===== config.mk =====
export PLATFORM = asap7
export DESIGN_NAME = ram_bus_bridge
export DESIGN_NICKNAME = d
export VERILOG_FILES = /design/src/rtl/ram_bridge_pkg.sv /design/src/rtl/ram_be_merge.sv /design/src/rtl/ram_bus_bridge.sv
export SDC_FILE = /design/constraint.sdc
export NUM_CORES = 1
export LEC_CHECK = 0
export BUFFER_PORTS_ARGS = -buffer_cell BUFx4_ASAP7_75t_R
export CAP_MARGIN = 20
export CORE_UTILIZATION = 30
export CORNER = BC
export CTS_CLUSTER_DIAMETER = 8
export DETAILED_ROUTE_END_ITERATION = 12
export PLACE_DENSITY_LB_ADDON = 0.3
export SLEW_MARGIN = 40
export SYNTH_ARGS = -nofsm -noshare
export SYNTH_HDL_FRONTEND = slang
export SYNTH_SLANG_ARGS = --single-unit

===== constraint.sdc =====
# times in ps, capacitances in fF
create_clock -name clk -period 440 [get_ports clk]
set_input_delay 22 -clock clk [delete_from_list [all_inputs] [get_ports clk]]
set_output_delay 22 -clock clk [all_outputs]
set_load 5 [all_outputs]

===== src/rtl/ram_bridge_pkg.sv =====
// Shared types and constants for the request-bus to single-port RAM bridge.
package ram_bridge_pkg;

    localparam int MEM_WORDS_DEFAULT = 1024;

    typedef enum logic [0:0] {
        IDLE   = 1'b0,
        RMW_WR = 1'b1
    } state_e;

    // True when a write touches some but not all bytes and so needs read-modify-write.
    function automatic logic is_partial_be(input logic [3:0] be);
        return (be != 4'h0) && (be != 4'hF);
    endfunction

endpackage


===== src/rtl/ram_be_merge.sv =====
// Combinational byte-lane merge: each enabled lane takes the new byte, the rest keep the old.
module ram_be_merge (
    input  logic [31:0] old_data,
    input  logic [31:0] new_data,
    input  logic [3:0]  be,
    output logic [31:0] merged
);

    // Per-byte select between stored word and write data.
    always_comb begin
        merged = 32'h0000_0000;
        for (int i = 0; i < 4; i++) begin
            if (be[i]) begin
                merged[8*i +: 8] = new_data[8*i +: 8];
            end else begin
                merged[8*i +: 8] = old_data[8*i +: 8];
            end
        end
    end

endmodule


===== src/rtl/ram_bus_bridge.sv =====
// Single-outstanding request/response bridge onto a 1-cycle-latency no-change RAM,
// with read-modify-write for partial byte-enable writes and range checking.
module ram_bus_bridge
    import ram_bridge_pkg::*;
#(
    parameter int MEM_WORDS = MEM_WORDS_DEFAULT
) (
    input  logic        clk,
    input  logic        rstn,
    input  logic        req_valid,
    output logic        req_ready,
    input  logic [31:0] req_addr,
    input  logic        req_we,
    input  logic [3:0]  req_be,
    input  logic [31:0] req_wdata,
    output logic        rsp_valid,
    input  logic        rsp_ready,
    output logic [31:0] rsp_rdata,
    output logic        rsp_err,
    output logic        ram_en,
    output logic        ram_we,
    output logic [31:0] ram_addr,
    output logic [31:0] ram_di,
    input  logic [31:0] ram_dout
);

    state_e      state_r;
    logic        rsp_valid_r;
    logic        rsp_err_r;
    logic        rsp_is_read_r;
    logic [29:0] addr_r;
    logic [3:0]  be_r;
    logic [31:0] wdata_r;

    logic        req_ready_s;
    logic        accept_s;
    logic        in_range_s;
    logic [31:0] merged_s;
    logic        unused_s;

    assign unused_s = ^req_addr[1:0];

    // Gating with rstn keeps the bridge from advertising readiness while held in reset.
    assign req_ready_s = rstn && (state_r == IDLE) && (!rsp_valid_r || rsp_ready);
    assign accept_s    = req_valid && req_ready_s;
    assign in_range_s  = ({2'b00, req_addr[31:2]} < 32'(MEM_WORDS));

    assign req_ready = req_ready_s;
    assign rsp_valid = rsp_valid_r;
    assign rsp_err   = rsp_err_r;
    // RAM output is passed straight through; no access is issued while a read is pending.
    assign rsp_rdata = (rsp_valid_r && rsp_is_read_r) ? ram_dout : 32'h0000_0000;

    ram_be_merge u_merge (
        .old_data (ram_dout),
        .new_data (wdata_r),
        .be       (be_r),
        .merged   (merged_s)
    );

    // RAM port drive: accepted request in IDLE, merged write-back in RMW_WR.
    always_comb begin
        ram_en   = 1'b0;
        ram_we   = 1'b0;
        ram_addr = {req_addr[31:2], 2'b00};
        ram_di   = 32'h0000_0000;
        case (state_r)
            IDLE: begin
                if (accept_s && in_range_s) begin
                    if (!req_we) begin
                        ram_en = 1'b1;
                    end else if (req_be == 4'hF) begin
                        ram_en = 1'b1;
                        ram_we = 1'b1;
                        ram_di = req_wdata;
                    end else if (req_be != 4'h0) begin
                        ram_en = 1'b1;
                    end else begin
                        ram_en = 1'b0;
                    end
                end else begin
                    ram_en = 1'b0;
                end
            end
            RMW_WR: begin
                ram_en   = 1'b1;
                ram_we   = 1'b1;
                ram_addr = {addr_r, 2'b00};
                ram_di   = merged_s;
            end
            default: begin
                ram_en = 1'b0;
            end
        endcase
    end

    // Bridge FSM and response registers.
    always_ff @(posedge clk or negedge rstn) begin
        if (!rstn) begin
            state_r       <= IDLE;
            rsp_valid_r   <= 1'b0;
            rsp_err_r     <= 1'b0;
            rsp_is_read_r <= 1'b0;
            addr_r        <= 30'h0;
            be_r          <= 4'h0;
            wdata_r       <= 32'h0000_0000;
        end else begin
            case (state_r)
                IDLE: begin
                    if (accept_s) begin
                        if (req_we && in_range_s && is_partial_be(req_be)) begin
                            state_r       <= RMW_WR;
                            addr_r        <= req_addr[31:2];
                            be_r          <= req_be;
                            wdata_r       <= req_wdata;
                            rsp_valid_r   <= 1'b0;
                            rsp_err_r     <= 1'b0;
                            rsp_is_read_r <= 1'b0;
                        end else begin
                            rsp_valid_r   <= 1'b1;
                            rsp_err_r     <= !in_range_s;
                            rsp_is_read_r <= !req_we && in_range_s;
                        end
                    end else if (rsp_valid_r && rsp_ready) begin
                        rsp_valid_r   <= 1'b0;
                        rsp_err_r     <= 1'b0;
                        rsp_is_read_r <= 1'b0;
                    end else begin
                        rsp_valid_r <= rsp_valid_r;
                    end
                end
                RMW_WR: begin
                    state_r       <= IDLE;
                    rsp_valid_r   <= 1'b1;
                    rsp_err_r     <= 1'b0;
                    rsp_is_read_r <= 1'b0;
                end
                default: begin
                    state_r     <= IDLE;
                    rsp_valid_r <= 1'b0;
                end
            endcase
        end
    end

endmodule


===== asap7_excerpts/config.mk =====
# From asap7/config.mk (excerpt)
# The design's config.mk overrides what is set with ?=.
export DONT_USE_CELLS          = *x1p*_ASAP7* *xp*_ASAP7*
export DONT_USE_CELLS          += SDF* ICG*
export IO_PLACER_H             ?= M4
export IO_PLACER_V             ?= M5
export PLACE_DENSITY ?= 0.60
export MIN_ROUTING_LAYER       ?= M2
export MIN_CLK_ROUTING_LAYER   ?= M4
export MAX_ROUTING_LAYER       ?= M7

===== asap7_excerpts/tech.lef =====
# From asap7/lef/asap7_tech_1x_201209.lef (excerpt)
LAYER M1
  TYPE ROUTING ;
  DIRECTION VERTICAL ;
  PITCH 0.036 ;
  WIDTH 0.018 ;
END M1
LAYER M2
  TYPE ROUTING ;
  DIRECTION HORIZONTAL ;
  WIDTH 0.018 ;
  PITCH 0.045 0.036 ;
END M2
LAYER M3
  TYPE ROUTING ;
  DIRECTION VERTICAL ;
  PITCH 0.036 ;
  WIDTH 0.018 ;
END M3
LAYER M4
  TYPE ROUTING ;
  DIRECTION HORIZONTAL ;
  PITCH 0.048 ;
  WIDTH 0.024 ;
END M4
LAYER M5
  TYPE ROUTING ;
  DIRECTION VERTICAL ;
  PITCH 0.048 ;
  WIDTH 0.024 ;
END M5
LAYER M6
  TYPE ROUTING ;
  DIRECTION HORIZONTAL ;
  PITCH 0.064 ;
  WIDTH 0.032 ;
END M6
LAYER M7
  TYPE ROUTING ;
  DIRECTION VERTICAL ;
  PITCH 0.064 ;
  WIDTH 0.032 ;
  TYPE ROUTING ;
  DIRECTION VERTICAL ;
END M7
# From asap7/lef/asap7sc7p5t_28_R_1x_220121a.lef (excerpt)
SITE asap7sc7p5t
  CLASS CORE ;
  SIZE 0.054 BY 0.270 ;
END asap7sc7p5t

===== asap7_excerpts/setRC.tcl =====
# From asap7/setRC.tcl (excerpt)
# Resistance in kohm and capacitance in fF, per um of wire. Final timing uses extracted values instead.
set_layer_rc -layer M2 -resistance 4.62311E-02 -capacitance 1.84542E-01
set_layer_rc -layer M3 -resistance 3.63251E-02 -capacitance 1.53955E-01
set_layer_rc -layer M4 -resistance 2.03083E-02 -capacitance 1.89434E-01
set_layer_rc -layer M5 -resistance 1.93005E-02 -capacitance 1.71593E-01
set_layer_rc -layer M6 -resistance 1.18619E-02 -capacitance 1.76146E-01
set_layer_rc -layer M7 -resistance 1.25311E-02 -capacitance 1.47030E-01
set_wire_rc -signal -resistance 3.23151E-02 -capacitance 1.73323E-01
set_wire_rc -clock -resistance 5.13971E-02 -capacitance 1.44549E-01

===== asap7_excerpts/cells.lib =====
/* Parts of the Liberty data used for synthesis and timing (excerpt, values as in the source). It
   holds, for a selection of cell families, the type with the most total area after synthesis of the
   first run. Some cells of the worst setup path after layout of the first run are included. Delay
   tables are given for some arcs of that path. Further tables are examples, with their first few
   index points only. Units and nominal conditions, the same in each file, are given once. Other
   cells, attributes and tables are omitted. */
/* asap7/lib/NLDM/asap7sc7p5t_AO_RVT_FF_nldm_211120.lib.gz */
library (asap7sc7p5t_AO_RVT_FF_nldm_211120) {
  delay_model : table_lookup;
  capacitive_load_unit (1,ff);
  leakage_power_unit : "1pW";
  time_unit : "1ps";
  voltage_unit : "1V";
  input_threshold_pct_fall : 50;
  input_threshold_pct_rise : 50;
  nom_temperature : 0;
  nom_voltage : 0.77;
  output_threshold_pct_fall : 50;
  output_threshold_pct_rise : 50;
  slew_lower_threshold_pct_fall : 10;
  slew_lower_threshold_pct_rise : 10;
  slew_upper_threshold_pct_fall : 90;
  slew_upper_threshold_pct_rise : 90;
  operating_conditions (PVT_0P77V_0C) {
    process : 1;
    temperature : 0;
    voltage : 0.77;
  }
  cell (AO21x1_ASAP7_75t_R) {
    area : 0.08748;
    leakage_power () {
      value : 82.0151;
    }
    pin (Y) {
      direction : output;
      function : "(A1 * A2) + (B)";
    }
    pin (A1) {
      direction : input;
      capacitance : 0.620008;
      rise_capacitance : 0.620008;
      fall_capacitance : 0.611597;
    }
    pin (A2) {
      direction : input;
      capacitance : 0.634173;
      rise_capacitance : 0.634173;
      fall_capacitance : 0.634001;
    }
    pin (B) {
      direction : input;
      capacitance : 0.634463;
      rise_capacitance : 0.626818;
      fall_capacitance : 0.634463;
    }
  }
}
/* asap7/lib/NLDM/asap7sc7p5t_SIMPLE_RVT_FF_nldm_211120.lib.gz */
library (asap7sc7p5t_SIMPLE_RVT_FF_nldm_250407) {
  lu_table_template (delay_template_7x7) {
    variable_1 : input_net_transition;
    variable_2 : total_output_net_capacitance;
  }
  cell (AND2x2_ASAP7_75t_R) {
    area : 0.08748;
    cell_leakage_power : 91.3895;
    leakage_power () {
      value : 91.3895;
    }
    pin (Y) {
      direction : output;
      function : "(A * B)";
    }
    pin (A) {
      direction : input;
      capacitance : 0.565527;
      rise_capacitance : 0.565527;
      fall_capacitance : 0.554236;
    }
    pin (B) {
      direction : input;
      capacitance : 0.577011;
      rise_capacitance : 0.576139;
      fall_capacitance : 0.577011;
    }
  }
  cell (AND2x4_ASAP7_75t_R) {
    area : 0.1458;
    pin (Y) {
      direction : output;
      function : "(A * B)";
      timing () {
        related_pin : "B";
        timing_sense : positive_unate;
        timing_type : combinational;
        cell_rise (delay_template_7x7) {
          index_1 ("5, 10, 20, 40, 80, 160, 320");
          index_2 ("2.88, 5.76, 11.52, 23.04, 46.08, 92.16, 184.32");
          values ( \
            "14.0492, 16.5452, 20.8609, 28.7808, 44.1583, 74.7182, 135.736", \
            "15.5063, 17.9984, 22.314, 30.2444, 45.6274, 76.1916, 137.231", \
            "18.0845, 20.5913, 24.9055, 32.8447, 48.2361, 78.8027, 139.829", \
            "21.4356, 23.9774, 28.3677, 36.4382, 51.8432, 82.4045, 143.436", \
            "25.8018, 28.368, 32.7724, 40.7737, 56.2754, 86.9663, 148", \
            "31.0228, 33.8, 38.2879, 46.2863, 61.7711, 92.3017, 153.415", \
            "36.722, 39.8837, 44.7788, 52.8986, 68.2832, 98.8478, 159.849" \
          );
        }
      }
    }
    pin (A) {
      direction : input;
      capacitance : 1.12829;
      rise_capacitance : 1.12829;
      fall_capacitance : 1.10568;
    }
    pin (B) {
      direction : input;
      capacitance : 1.0873;
      rise_capacitance : 1.08537;
      fall_capacitance : 1.0873;
    }
  }
  cell (NOR2x1_ASAP7_75t_R) {
    area : 0.08748;
    cell_leakage_power : 45.8729;
    leakage_power () {
      value : 45.8729;
    }
    pin (Y) {
      direction : output;
      function : "(!A * !B)";
    }
    pin (A) {
      direction : input;
      capacitance : 1.08944;
      rise_capacitance : 1.05275;
      fall_capacitance : 1.08944;
    }
    pin (B) {
      direction : input;
      capacitance : 1.10419;
      rise_capacitance : 1.10419;
      fall_capacitance : 1.10223;
    }
  }
}
/* asap7/lib/NLDM/asap7sc7p5t_SEQ_RVT_FF_nldm_220123.lib */
library (asap7sc7p5t_SEQ_RVT_FF_nldm_220123) {
  lu_table_template (delay_template_7x7) {
    variable_1 : input_net_transition;
    variable_2 : total_output_net_capacitance;
  }
  power_lut_template (passive_power_template_7x1) {
    variable_1 : input_transition_time;
  }
  cell (DFFASRHQNx1_ASAP7_75t_R) {
    area : 0.37908;
    leakage_power () {
      value : 190.671;
    }
    pin (QN) {
      direction : output;
      function : "IQN";
      timing () {
        related_pin : "CLK";
        timing_sense : non_unate;
        timing_type : rising_edge;
        cell_rise (delay_template_7x7) {
          index_1 ("5, 10, 20, 40, 80, 160, 320");
          index_2 ("0.72, 1.44, 2.88, 5.76, 11.52, 23.04, 46.08");
          values ( \
            "36.9439, 40.4758, 46.3054, 55.9834, 72.4464, 103.23, 163.707", \
            "38.459, 42.001, 47.8334, 57.5094, 74.0094, 104.727, 165.441", \
            "41.1668, 44.7092, 50.5411, 60.2201, 76.7139, 107.432, 168.159", \
            "45.1073, 48.6359, 54.4694, 64.1477, 80.6348, 111.372, 172.001", \
            "50.24, 53.786, 59.6159, 69.2883, 85.7843, 116.456, 177.253", \
            "56.9003, 60.432, 66.263, 75.9417, 92.3965, 123.158, 183.723", \
            "64.9872, 68.507, 74.3301, 83.9773, 100.474, 131.281, 191.669" \
          );
        }
      }
    }
    pin (CLK) {
      direction : input;
      capacitance : 0.503152;
      rise_capacitance : 0.503152;
      fall_capacitance : 0.502958;
      internal_power () {
        when : "(!D * !RESETN * !SETN * !QN)";
        rise_power (passive_power_template_7x1) {
          index_1 ("5, 10, 20");
          values ( \
            "0.3345, 0.32966, 0.324972" \
          );
        }
      }
    }
    pin (D) {
      direction : input;
      capacitance : 0.623429;
      rise_capacitance : 0.623429;
      fall_capacitance : 0.620511;
    }
    pin (RESETN) {
      direction : input;
      capacitance : 0.802909;
      rise_capacitance : 0.802909;
      fall_capacitance : 0.800303;
    }
    pin (SETN) {
      direction : input;
      capacitance : 1.16446;
      rise_capacitance : 1.16211;
      fall_capacitance : 1.16446;
    }
    ff (IQN,IQNN) {
      clear : "!SETN";
      clocked_on : "CLK";
      next_state : "!D";
      preset : "!RESETN";
    }
  }
}

=== Use of the excerpt's cells after synthesis of the first run ===
{| class="wikitable"
|+ Cells by type
! library cell !! number !! area (sq um)
|-
| DFFASRHQNx1 || 70 || 26.536
|-
| AO21x1 || 110 || 9.623
|-
| AND2x2 || 74 || 6.474
|-
| NOR2x1 || 44 || 3.849
|-
| AND2x4 || 1 || 0.146
|-
| other types (25) || 203 || 18.939
|-
| total || 502 || 65.566
|}

=== Worst setup path after layout of the first run, arc by arc ===
Loads are pin plus wire capacitance. Wire resistance can move a delay away from a plain table lookup.

* Kind: register to output
* Clock arrival at the launching flip-flop: 47.3 ps

{| class="wikitable"
|+ Arc by arc
! library cell !! arc !! edge in and out !! input wire delay (ps) !! input transition (ps) !! load (fF) !! cell delay (ps)
|-
| DFFASRHQNx1 || CLK to QN || rise to rise || 0.0 || 18.2 || 2.76 || 49.4
|-
| OA211x2 || A1 to Y || rise to rise || 0.3 || 27.0 || 3.62 || 29.0
|-
| AND2x4 || B to Y || rise to rise || 0.3 || 17.2 || 37.08 || 35.9
|-
| AND5x2 || D to Y || rise to rise || 9.0 || 70.2 || 23.38 || 66.0
|-
| AO22x1 || A2 to Y || rise to rise || 6.6 || 84.1 || 0.65 || 30.1
|-
| BUFx4 || A to Y || rise to rise || 0.0 || 10.2 || 5.58 || 21.6
|}

* Data arrival time: 296.7 ps
* Required time: 418.0 ps
* Slack: 121.3 ps

==> metrics.txt, run 1 <==
maximum number of pins on one net before global-route repair=between 50 and 60; worst hold path startpoint=req_addr[9]; Critical Path AT=297 ps; Synth Instances=502; startpoint class of the critical path=flip-flop; clk_skew=2.599 ps; standard-cell rows=between 50 and 60; Cell Count Post-Placement=842; starting utilization of the core area=30.50%; number of nets in the layout=874; Hold WC Path Type=primary input to flip-flop; global-route wire length before repair=2.920 mm; total wire length after detailed routing=1.906 mm; Gates resized, CTS repair=0; area occupied by multi-input gates=around 33 um2; DP Worst Slack=156.3 ps; sequential area share after synthesis=roughly two fifths; Max Root-Sink Buffers=2; final-report hold violation count=0; final period demand of the worst path=around 320 ps; category of the critical setup timing path=flip-flop to primary output; I/O pin total=206; Total Power Consumption=432.9 uW; VDD IR max=1.450 mV; routed wire length per instance=2.161 um; logic gate share of total power=25.0%; Power Density=4680 mW/mm2; fraction of final layout cells with drive strength greater than 1=42.76%; Slew Limit Headroom=51.34%; number of nets still failing antenna checks after routing=0; horizontal extent of the die=roughly 17 um; Total Negative Setup Slacks=0 ps; cts bufs inserted=9; count of warnings emitted by yosys=1; critical-path maximum fanout=50; most used flip-flop cell after synthesis=DFFASRHQNx1_ASAP7_75t_R; Total Routing Usage GR=8.107%; leakage component of the power=~53 nW; global route overflow=0; layout filler cell count=1174; startpoint of the worst-slack reg-to-reg timing path=rsp_valid; run status=finished clean; internal power=284.2 uW; number of port buffers=201; Slew Viols, Final=0; area overhead of the layout relative to synthesis=41.07%; Die Y=16.78 um; nature of the critical path endpoint=primary output; most common cell after layout, fill and taps aside=BUFx4_ASAP7_75t_R; launch point of the critical path=rsp_valid; clock latency at the later pin of the worst-skew pair=47 ps; commonest non-fill, non-tap cells in the layout=210 x BUFx4_ASAP7_75t_R, 110 x AO21x1_ASAP7_75t_R, 74 x AND2x2_ASAP7_75t_R; setup repair after global routing missed its margin=false; Avg Vias per Cell=6.678; count of state elements after synthesis=70; final std cells w/o fill=882; number of diodes=0; number of max-capacitance violations reported=0; part of the power in registers=35.5%; detailed router's first-iteration violation count=~130; TritonCTS clock tree=built; synthesized area=65.57 um2; number of detailed-route iterations in the first pass=3; worst path required time=~420 ps; RD Place Congestion=0.5354; clock-pin slew on the worst setup and hold paths=18 ps; setup slack after layout=121.3 ps; Fmax achieved=3.137 GHz; footprint of the flip-flops and latches=26.54 um2; final-report setup violation count=0; vias=5890; Root Buffer=BUFx4_ASAP7_75t_R; sink count of the clock tree=70; Die Area=281.7 um2; switching share of power=34.34%; period utilisation layout=72.44%; via count of the first global-routing pass=5700; Core Box Area=approximately 210 um2; depth of the CTS H-tree=3; part of the total power dissipated in the clock network=39.5%; detailed placement HPWL=1.317 mm; DRC violations left=0; FFs w/ async S/R, synth=100.0%; Mean Syn Cell Area=0.1306 um2; number of buffers added for setup after CTS=0; net switching power figure=~150 uW; count of distinct cell types in the synthesized netlist=30; Tightest Pin Transition=roughly 160 ps
## cell families after synthesis
logic type             after synthesis  share of synthesized area [%]
AO/OA/AOI/OAI                      149                          22.66
AND/OR/NAND/NOR                    184                          27.46
other                                2                         0.1334
flip-flops                          70                          40.47
buffers and inverters               97                          9.273
## cell usage after synthesis (5+ instances only)
library cell               n  share of area [%]
AND2x2_ASAP7_75t_R        74                9.9
AND5x1_ASAP7_75t_R        45                8.0
AO21x1_ASAP7_75t_R       110                 15
AO22x1_ASAP7_75t_R        32                6.4
BUFx2_ASAP7_75t_R         32                3.6
BUFx3_ASAP7_75t_R          9                1.2
BUFx6f_ASAP7_75t_R         5                1.1
DFFASRHQNx1_ASAP7_75t_R   70                 40
INVx1_ASAP7_75t_R         51                3.4
NOR2x1_ASAP7_75t_R        44                5.9
OR4x1_ASAP7_75t_R          6               0.93
## state kept, by name, indices dropped and copies added, names as in the netlist
name and count:
rsp_is_read_r 1, state_r 1, rsp_err 1, rsp_valid 1, wdata_r 32, be_r 4
addr_r 30
## power by group through the flow
stage / Clock [mW] / Combinational (mW) / Sequential [mW]
after floorplan: 0 / 0.0491 / 0.158
after global placement: 0 / 0.103 / 0.158
after detailed placement: 0 / 0.103 / 0.158
after CTS: 0.175 / 0.105 / 0.154
after global routing: 0.183 / 0.113 / 0.153
final: 0.171 / 0.108 / 0.154
## timing repair
item / CTS / global route
hold endpoints to repair: 33 / 20
setup endpoints to repair: 0 / 0
hold buffers: 4 / 20
## worst max-delay path: stages (launching register included)
cell	delay (ps)
DFFASRHQNx1_ASAP7_75t_R	49
OA211x2_ASAP7_75t_R	29
AND2x4_ASAP7_75t_R	36
AND5x2_ASAP7_75t_R	66
AO22x1_ASAP7_75t_R	30
BUFx4_ASAP7_75t_R	22
## layer usage
layer / share of wire, % / wire, um / GRT usage, % / vias to the layer above
M7: 0 / 0 / 0 / -
M6: 0 / 0 / 0 / 0
M5: 7.9 / 151 / 4.120 / 2
M4: 8.8 / 167 / 2.990 / 149
M3: 45 / 864 / 15.45 / 378
M2: 38 / 722 / 17.40 / 3135
M1: - / - / - / 2226
## per-stage QoR
stage	area [um2]	hold slack (ps)	util, %
floorplan	68.63	5.097	-
global placement	89.05	31.99	41.43
detailed placement	89.05	32.16	41.43
CTS	91.04	0.2459	42.36
global route	92.50	0.002630	43.03
finish	92.50	2.456	43.03
## worst paths after layout
check | endpoint | slack, ps | cells after the start
min reg2reg | rsp_err | 39 | 1
max in group asynchronous | be_r[3] | 392 | 3
min in group asynchronous | addr_r[4] | 15 | 3
min | addr_r[7] | 2 | 3
max reg2reg | wdata_r[6] | 202 | 4
max | ram_di[13] | 121 | 5
## layout make-up
| type | instances | area share [%] |
|---|---|---|
| flip-flops and latches | 70 | 28.69 |
| clock buffers | 10 | 1.245 |
| well taps | 108 | 3.405 |
| tie cells | 72 | 3.405 |
| multi-input cells | 333 | 35.53 |
| repair buffers | 232 | 24.73 |
| clock inverters | 6 | 0.5832 |
| inverters | 51 | 2.412 |
Power figures use the tool's default switching activity.
==> inputs of run 2 (changes only) <==
Clock period 440 ps to 268 ps, I/O delays scaled along.
==> run 2 against run 1 <==
Compared with the run above:
- first-iteration DRC count decreased by 32%
- sequential share of layout area down 1.1 points
- total power up 67%
- register-to-register slack got worse by 140 ps
- the run now ends with negative hold slack unresolved
- core utilization grew 1.7 points
- sequential power grew 64%
- critical path depth is the same
- clock power grew 64%
- cell count is 3.9% higher
- sequential cell count stayed put
- routed wire length up 4.4%
==> metrics.txt, run 2 (synthesis gave the netlist of run 1 again) <==
run status=finished with violations; violations in the final reports=negative hold slack; global-route wire length before repair=3.077 mm (+5.4%); global-route track usage on M2=18.85% (+1.4 points); crit path cell chain=OA211x2, AND2x6, AND5x2, AO22x1, BUFx4; CP max-delay cell=DFFASRHQNx1_ASAP7_75t_R; layout filler cell count=1108 (-5.6%); Total Routing Usage GR=8.578% (+0.47 points); number of detailed-route iterations in the first pass=4 (+1); via count of the first global-routing pass=5941 (+4.2%); most common cell after layout, fill and taps aside=BUFx4_ASAP7_75t_R; area occupied by multi-input gates=33.77 um2 (+2.8%); VDD IR max=2.921 mV (+100%); highest-utilization routing layer at the global route stage=M2; logic gate share of total power=26.3% (+1.3 points); starting utilization of the core area=30.50% (unchanged); startpoint class of the critical path=flip-flop; Slew Limit Headroom=58.69% (+7.4 points); WL M4=169 um (+1.2%); period utilisation layout=95.89%; Die Area=281.7 um2 (unchanged); footprint of the flip-flops and latches=26.54 um2 (unchanged); CP top delay family=simple AND/OR/NAND/NOR gates; Max Root-Sink Buffers=2 (unchanged); DP Worst Slack=29.85 ps (-126.4 ps); number of buffers added for setup after CTS=0 (unchanged); crit-path max cell delay=48 ps (-18 ps); TritonCTS clock tree=built; setup slack after layout=11.01 ps (-110.3 ps); vias=6067 (+3.0%); Tightest Pin Transition=132.2 ps (-23.53 ps); setup repair after global routing missed its margin=false; commonest non-fill, non-tap cells in the layout=210 x BUFx4_ASAP7_75t_R, 110 x AO21x1_ASAP7_75t_R, 74 x AND2x2_ASAP7_75t_R; Die Y=16.78 um (unchanged); amount of wire on M3 after detailed routing=929 um (+7.5%); number of diodes=0 (unchanged); Hold WC Path Type=primary input to async pin; Avg Vias per Cell=6.623 (-0.82%); part of the power in registers=34.9% (-0.6 points); Worst setup endpoint=ram_di[7]; Slew Viols, Final=0 (unchanged); Routed M2 length=766 um (+6.1%); critical path buffer and inverter count=1 (unchanged); part of the total power dissipated in the clock network=38.8% (-0.7 points); worst reg2reg endpoint=rsp_is_read_r; final-report hold violation count=9 (+9); total wire length after detailed routing=1.990 mm (+4.4%); maximum number of pins on one net before global-route repair=71 (+37%); I/O pin total=206 (unchanged); category of the critical setup timing path=flip-flop to primary output; R2R setup slack=61 ps (-141 ps); worst slack on hold paths=-5.420 ps (-7.876 ps); leading registers by flop count=wdata_r (32), addr_r (30), be_r (4); number of nets still failing antenna checks after routing=0 (unchanged); number of max-capacitance violations reported=0 (unchanged); leakage component of the power=56.08 nW (+5.3%); Fmax achieved=between 3 and 4 GHz; standard-cell rows=54 (unchanged); final-report setup violation count=0 (unchanged); global routing M3 resource utilization=17.09% (+1.6 points); global route overflow=0 (unchanged); Biggest register=wdata_r; FF-to-FF path depth=6 (+2); worst path required time=255 ps (-163 ps); detailed router's first-iteration violation count=86 (-32%); internal power=477.6 uW (+68%); Critical Path AT=244 ps (-53 ps); detailed placement HPWL=1.373 mm (+4.3%); routed wire length per instance=2.172 um (+0.53%); DRC violations left=0 (unchanged); RD Place Congestion=0.5454 (+1.9%); area overhead of the layout relative to synthesis=46.68%; horizontal extent of the die=16.78 um (unchanged); final period demand of the worst path=257.0 ps; critical-path maximum fanout=35 (-30%); cts bufs inserted=9 (unchanged); clk_skew=2.200 ps (-0.3991 ps); number of port buffers=201 (unchanged); sink count of the clock tree=70 (unchanged); launch point of the critical path=rsp_valid; Worst path depth=5 (unchanged); clock-pin slew on the worst setup and hold paths=18 ps (about the same); Power Density=7510 mW/mm2 (+60%); fraction of final layout cells with drive strength greater than 1=45.17% (+2.4 points); startpoint of the worst-slack reg-to-reg timing path=state_r; Total Power Consumption=722.3 uW (+67%); Root Buffer=BUFx4_ASAP7_75t_R; fraction of M4 tracks used by global routing=2.475% (-0.51 points); number of nets in the layout=908 (+3.9%); Core Box Area=214.9 um2 (unchanged); Total Negative Setup Slacks=0 ps (unchanged); depth of the CTS H-tree=3 (unchanged); number of flip-flops under the largest register name=32 (unchanged); Final Core Density=44.74% (+1.7 points); clock latency at the later pin of the worst-skew pair=46 ps (about the same); switching share of power=33.86% (-0.48 points); nature of the critical path endpoint=primary output; net switching power figure=244.6 uW (+65%)
==> run 2: changes by cell type in the layout (fill, tap and decap cells not counted), moves of 2 or more <==
| cell | before | now |
|---|---|---|
| INVx3_ASAP7_75t_R | 2 | 0 |
| AND5x2_ASAP7_75t_R | 1 | 4 |
| BUFx2_ASAP7_75t_R | 24 | 50 |
| BUFx6f_ASAP7_75t_R | 0 | 7 |
==> run 2: power by group through the flow <==
stage	logic [mW]	clock network [mW]	registers, mW
floorplan	0.0806	0	0.260
global placement	0.172	0	0.260
detailed placement	0.172	0	0.260
CTS	0.190	0.286	0.252
global route	0.198	0.299	0.252
finish	0.190	0.280	0.252
==> run 2: area by class of cell <==
| cell class | instances | area share [%] |
|---|---|---|
| clock inverters | 5 | 0.5003 |
| repair buffers | 263 | 26.65 |
| tie cells | 72 | 3.275 |
| clock buffers | 11 | 1.273 |
| flip-flops and latches | 70 | 27.59 |
| inverters | 51 | 2.320 |
| multi-input cells | 336 | 35.11 |
| well taps | 108 | 3.275 |
==> run 2: timing repair <==
action,in CTS,in global routing
endpoints found under the hold margin,118,0
gates resized for setup,4,2
endpoints found under the setup margin,33,1
pin swaps,1,0
hold buffers,49,0
cloned,3,0
==> run 2: how the worst min path moves through the flow <==
| stage | from | to | slack, ps | depth (start not counted) |
|---|---|---|---|---|
| after CTS | rstn | wdata_r[4] | 2 | 3 |
| after global routing | rstn | wdata_r[4] | 0.6 | 3 |
| after global placement | rsp_err | rsp_err | 40 | 1 |
| after floorplan | rstn | addr_r[0] | -4 | 0 |
| final | rstn | wdata_r[4] | -5 | 3 |
| after detailed placement | rsp_err | rsp_err | 39 | 1 |
==> run 2: per-layer routing <==
| layer | part of all wire, % | vias up |
|---|---|---|
| M6 | 0 | 0 |
| M7 | 0 | - |
| M5 | 6.2 | 0 |
| M1 | - | 2306 |
| M2 | 38 | 3220 |
| M4 | 8.5 | 140 |
| M3 | 47 | 401 |
==> run 2: worst register-to-register path, stage delays in order, from the launching register on <==
cell                     delay (ps)
DFFASRHQNx1_ASAP7_75t_R          44
BUFx3_ASAP7_75t_R                45
INVx1_ASAP7_75t_R                19
BUFx3_ASAP7_75t_R                28
AO221x1_ASAP7_75t_R              36
NOR2x1_ASAP7_75t_R               10
AO21x1_ASAP7_75t_R               12
==> run 2: through the flow <==
stage | instances | cell area, um2 | hold slack [ps]
2_1_floorplan | 572 | 68.63 | -3.504
3_3_place_gp | 848 | 89.93 | 39.74
3_5_place_dp | 848 | 89.93 | 39.43
4_1_cts | 916 | 96.11 | 2.045
5_1_grt | 916 | 96.17 | 0.6089
6_report | 916 | 96.17 | -5.420
==> inputs of run 3 (changes only) <==
Clock period 268 ps to 330 ps, I/O delays scaled along.
==> run 3 against run 2 <==
Compared with the run above:
- the flow still finishes with violations (negative hold slack)
- core utilization shrank 0.71 points
- die area is the same
- clock skew up 0.90 ps
- setup slack improved by 12 ps
- via count is 1.7% lower
- non-clock buffer count decreased by 5
- sequential share of layout area is 0.45 points higher
- global-route usage fell by 0.34 points
- combinational power shrank 21%
- cell count is 0.87% lower
- largest cell class unchanged
- largest power group unchanged
==> metrics.txt, run 3 (synthesis gave the netlist of run 1 again) <==
worst path required time=314 ps (+59 ps); R2R setup slack=93 ps (+32 ps); via count of the first global-routing pass=5924 (-0.29%); Avg Vias per Cell=6.567 (-0.85%); number of nets still failing antenna checks after routing=0 (unchanged); commonest non-fill, non-tap cells in the layout=210 x BUFx4_ASAP7_75t_R, 110 x AO21x1_ASAP7_75t_R, 74 x AND2x2_ASAP7_75t_R; number of max-capacitance violations reported=0 (unchanged); TritonCTS clock tree=built; internal power=389.6 uW (-18%); critical path buffer and inverter count=1 (unchanged); global-route track usage on M2=17.71% (-1.1 points); starting utilization of the core area=30.50% (unchanged); area overhead of the layout relative to synthesis=44.34%; part of the power in registers=34.9% (about the same); Die Y=16.78 um (unchanged); leakage component of the power=54.83 nW (-2.2%); Slew Viols, Final=0 (unchanged); vias=5963 (-1.7%); Biggest register=wdata_r; Power Density=6203 mW/mm2 (-17%); Total Routing Usage GR=8.233% (-0.34 points); FF-to-FF path depth=4 (-2); part of the total power dissipated in the clock network=39.3% (+0.5 points); clock latency at the later pin of the worst-skew pair=47 ps (about the same); DRC violations left=0 (unchanged); horizontal extent of the die=16.78 um (unchanged); Gates resized, CTS repair=0 (-4); Worst setup endpoint=ram_di[13]; routed wire length per instance=2.105 um (-3.1%); setup repair after global routing missed its margin=false; crit path cell chain=OA211x2, AND2x4, AND5x2, AO22x1, BUFx4; Die Area=281.7 um2 (unchanged); maximum number of pins on one net before global-route repair=71 (unchanged); logic gate share of total power=25.8% (-0.5 points); Fmax achieved=around 3.3 GHz; Total Negative Setup Slacks=0 ps (unchanged); fraction of M4 tracks used by global routing=2.461% (-0.014 points); global-route wire length before repair=2.982 mm (-3.1%); startpoint class of the critical path=flip-flop; launch point of the critical path=rsp_valid; number of port buffers=201 (unchanged); I/O pin total=206 (unchanged); CP max-delay cell=AND5x2_ASAP7_75t_R; run status=finished with violations; global route overflow=0 (unchanged); switching share of power=33.62% (-0.24 points); detailed placement HPWL=1.344 mm (-2.2%); global routing M3 resource utilization=16.44% (-0.65 points); number of diodes=0 (unchanged); VDD IR max=2.539 mV (-13%); worst slack on hold paths=-4.352 ps (+1.067 ps); Worst path depth=5 (unchanged); cts bufs inserted=9 (unchanged); Slew Limit Headroom=50.78% (-7.9 points); leading registers by flop count=wdata_r (32), addr_r (30), be_r (4); sink count of the clock tree=70 (unchanged); Tightest Pin Transition=157.5 ps (+25.33 ps); startpoint of the worst-slack reg-to-reg timing path=rsp_valid; RD Place Congestion=0.5410 (-0.81%); final period demand of the worst path=307.4 ps; Final Core Density=44.03% (-0.71 points); most common cell after layout, fill and taps aside=BUFx4_ASAP7_75t_R; final-report hold violation count=3 (-6); period utilisation layout=93.15%; depth of the CTS H-tree=3 (unchanged); fraction of final layout cells with drive strength greater than 1=44.63% (-0.55 points); nature of the critical path endpoint=primary output; clk_skew=3.104 ps (+0.9042 ps); Critical Path AT=291 ps (+47 ps); Max Root-Sink Buffers=2 (unchanged); standard-cell rows=54 (unchanged); violations in the final reports=negative hold slack; clock-pin slew on the worst setup and hold paths=19 ps (about the same); highest-utilization routing layer at the global route stage=M2; Core Box Area=214.9 um2 (unchanged); Root Buffer=BUFx4_ASAP7_75t_R; CP top delay family=simple AND/OR/NAND/NOR gates; number of flip-flops under the largest register name=32 (unchanged); layout filler cell count=1167 (+5.3%); Hold WC Path Type=primary input to async pin; net switching power figure=197.3 uW (-19%); final-report setup violation count=0 (unchanged); critical-path maximum fanout=50 (+43%); crit-path max cell delay=65 ps (+17 ps); category of the critical setup timing path=flip-flop to primary output; total wire length after detailed routing=1.911 mm (-4.0%); number of nets in the layout=900 (-0.88%); number of detailed-route iterations in the first pass=5 (+1); worst reg2reg endpoint=wdata_r[6]; detailed router's first-iteration violation count=131 (+52%); number of buffers added for setup after CTS=0 (unchanged)
## run 3: cell types whose count changed in the layout (fill, tap and decap cells not counted)
cell,delta
BUFx6f_ASAP7_75t_R,-4
AND5x2_ASAP7_75t_R,-3
BUFx8_ASAP7_75t_R,+2
AND2x4_ASAP7_75t_R,+1
AND2x6_ASAP7_75t_R,-1
BUFx12_ASAP7_75t_R,-1
BUFx2_ASAP7_75t_R,-1
BUFx3_ASAP7_75t_R,-1
## run 3: tightest hold or removal path, delay by kind of cell
family / cells / cell delay [ps]
buffers and inverters: 3 / 50
## run 3: what timing repair did
item	CTS	global route
hold buffers	49	0
endpoints found under the hold margin	84	0
endpoints found under the setup margin	0	0
## run 3: metal layers
metal	wire length [um]	part of all wire [%]
M7	0	0
M6	0	0
M5	127	6.6
M4	167	8.7
M3	904	47
M2	710	37
## run 3: area by class of cell
type / count / area [um2] / share of cell area (%)
Multi-Input combinational cell: 333 / 32.86 / 34.72
Sequential cell: 70 / 26.54 / 28.04
Timing Repair Buffer: 258 / 24.96 / 26.38
Tap cell: 108 / 3.149 / 3.328
Tie cell: 72 / 3.149 / 3.328
Inverter: 51 / 2.231 / 2.357
Clock buffer: 11 / 1.268 / 1.340
Clock inverter: 5 / 0.4811 / 0.5084
## run 3: metrics by stage
stage | worst slack, ps | cell area, um2 | hold WS (ps) | instances | power (mW)
2_1_floorplan | 124.4 | 68.63 | -0.4035 | 572 | 0.2763
3_3_place_gp | 76.62 | 89.32 | 39.26 | 843 | 0.3492
3_5_place_dp | 74.50 | 89.32 | 39.29 | 843 | 0.3494
4_1_cts | 19.99 | 94.64 | 4.857 | 908 | 0.5935
5_1_grt | 9.618 | 94.64 | 3.733 | 908 | 0.6078
6_report | 22.59 | 94.64 | -4.352 | 908 | 0.5870
## run 3: power by group through the flow
stage	Combinational (mW)	Clock (mW)	Sequential [mW]
floorplan	0.0655	0	0.211
global placement	0.138	0	0.211
detailed placement	0.138	0	0.211
CTS	0.152	0.237	0.205
global route	0.158	0.245	0.204
finish	0.151	0.231	0.205
## run 3: how the worst min path moves through the flow
stage                     startpoint    endpoint  slack (ps)  cells after the start
after floorplan                 rstn   addr_r[0]        -0.4                      0
after global placement       rsp_err     rsp_err          39                      1
after detailed placement     rsp_err     rsp_err          39                      1
after CTS                  rsp_ready   rsp_valid           5                      4
after global routing            rstn  wdata_r[5]           4                      3
final                           rstn  wdata_r[5]          -4                      3
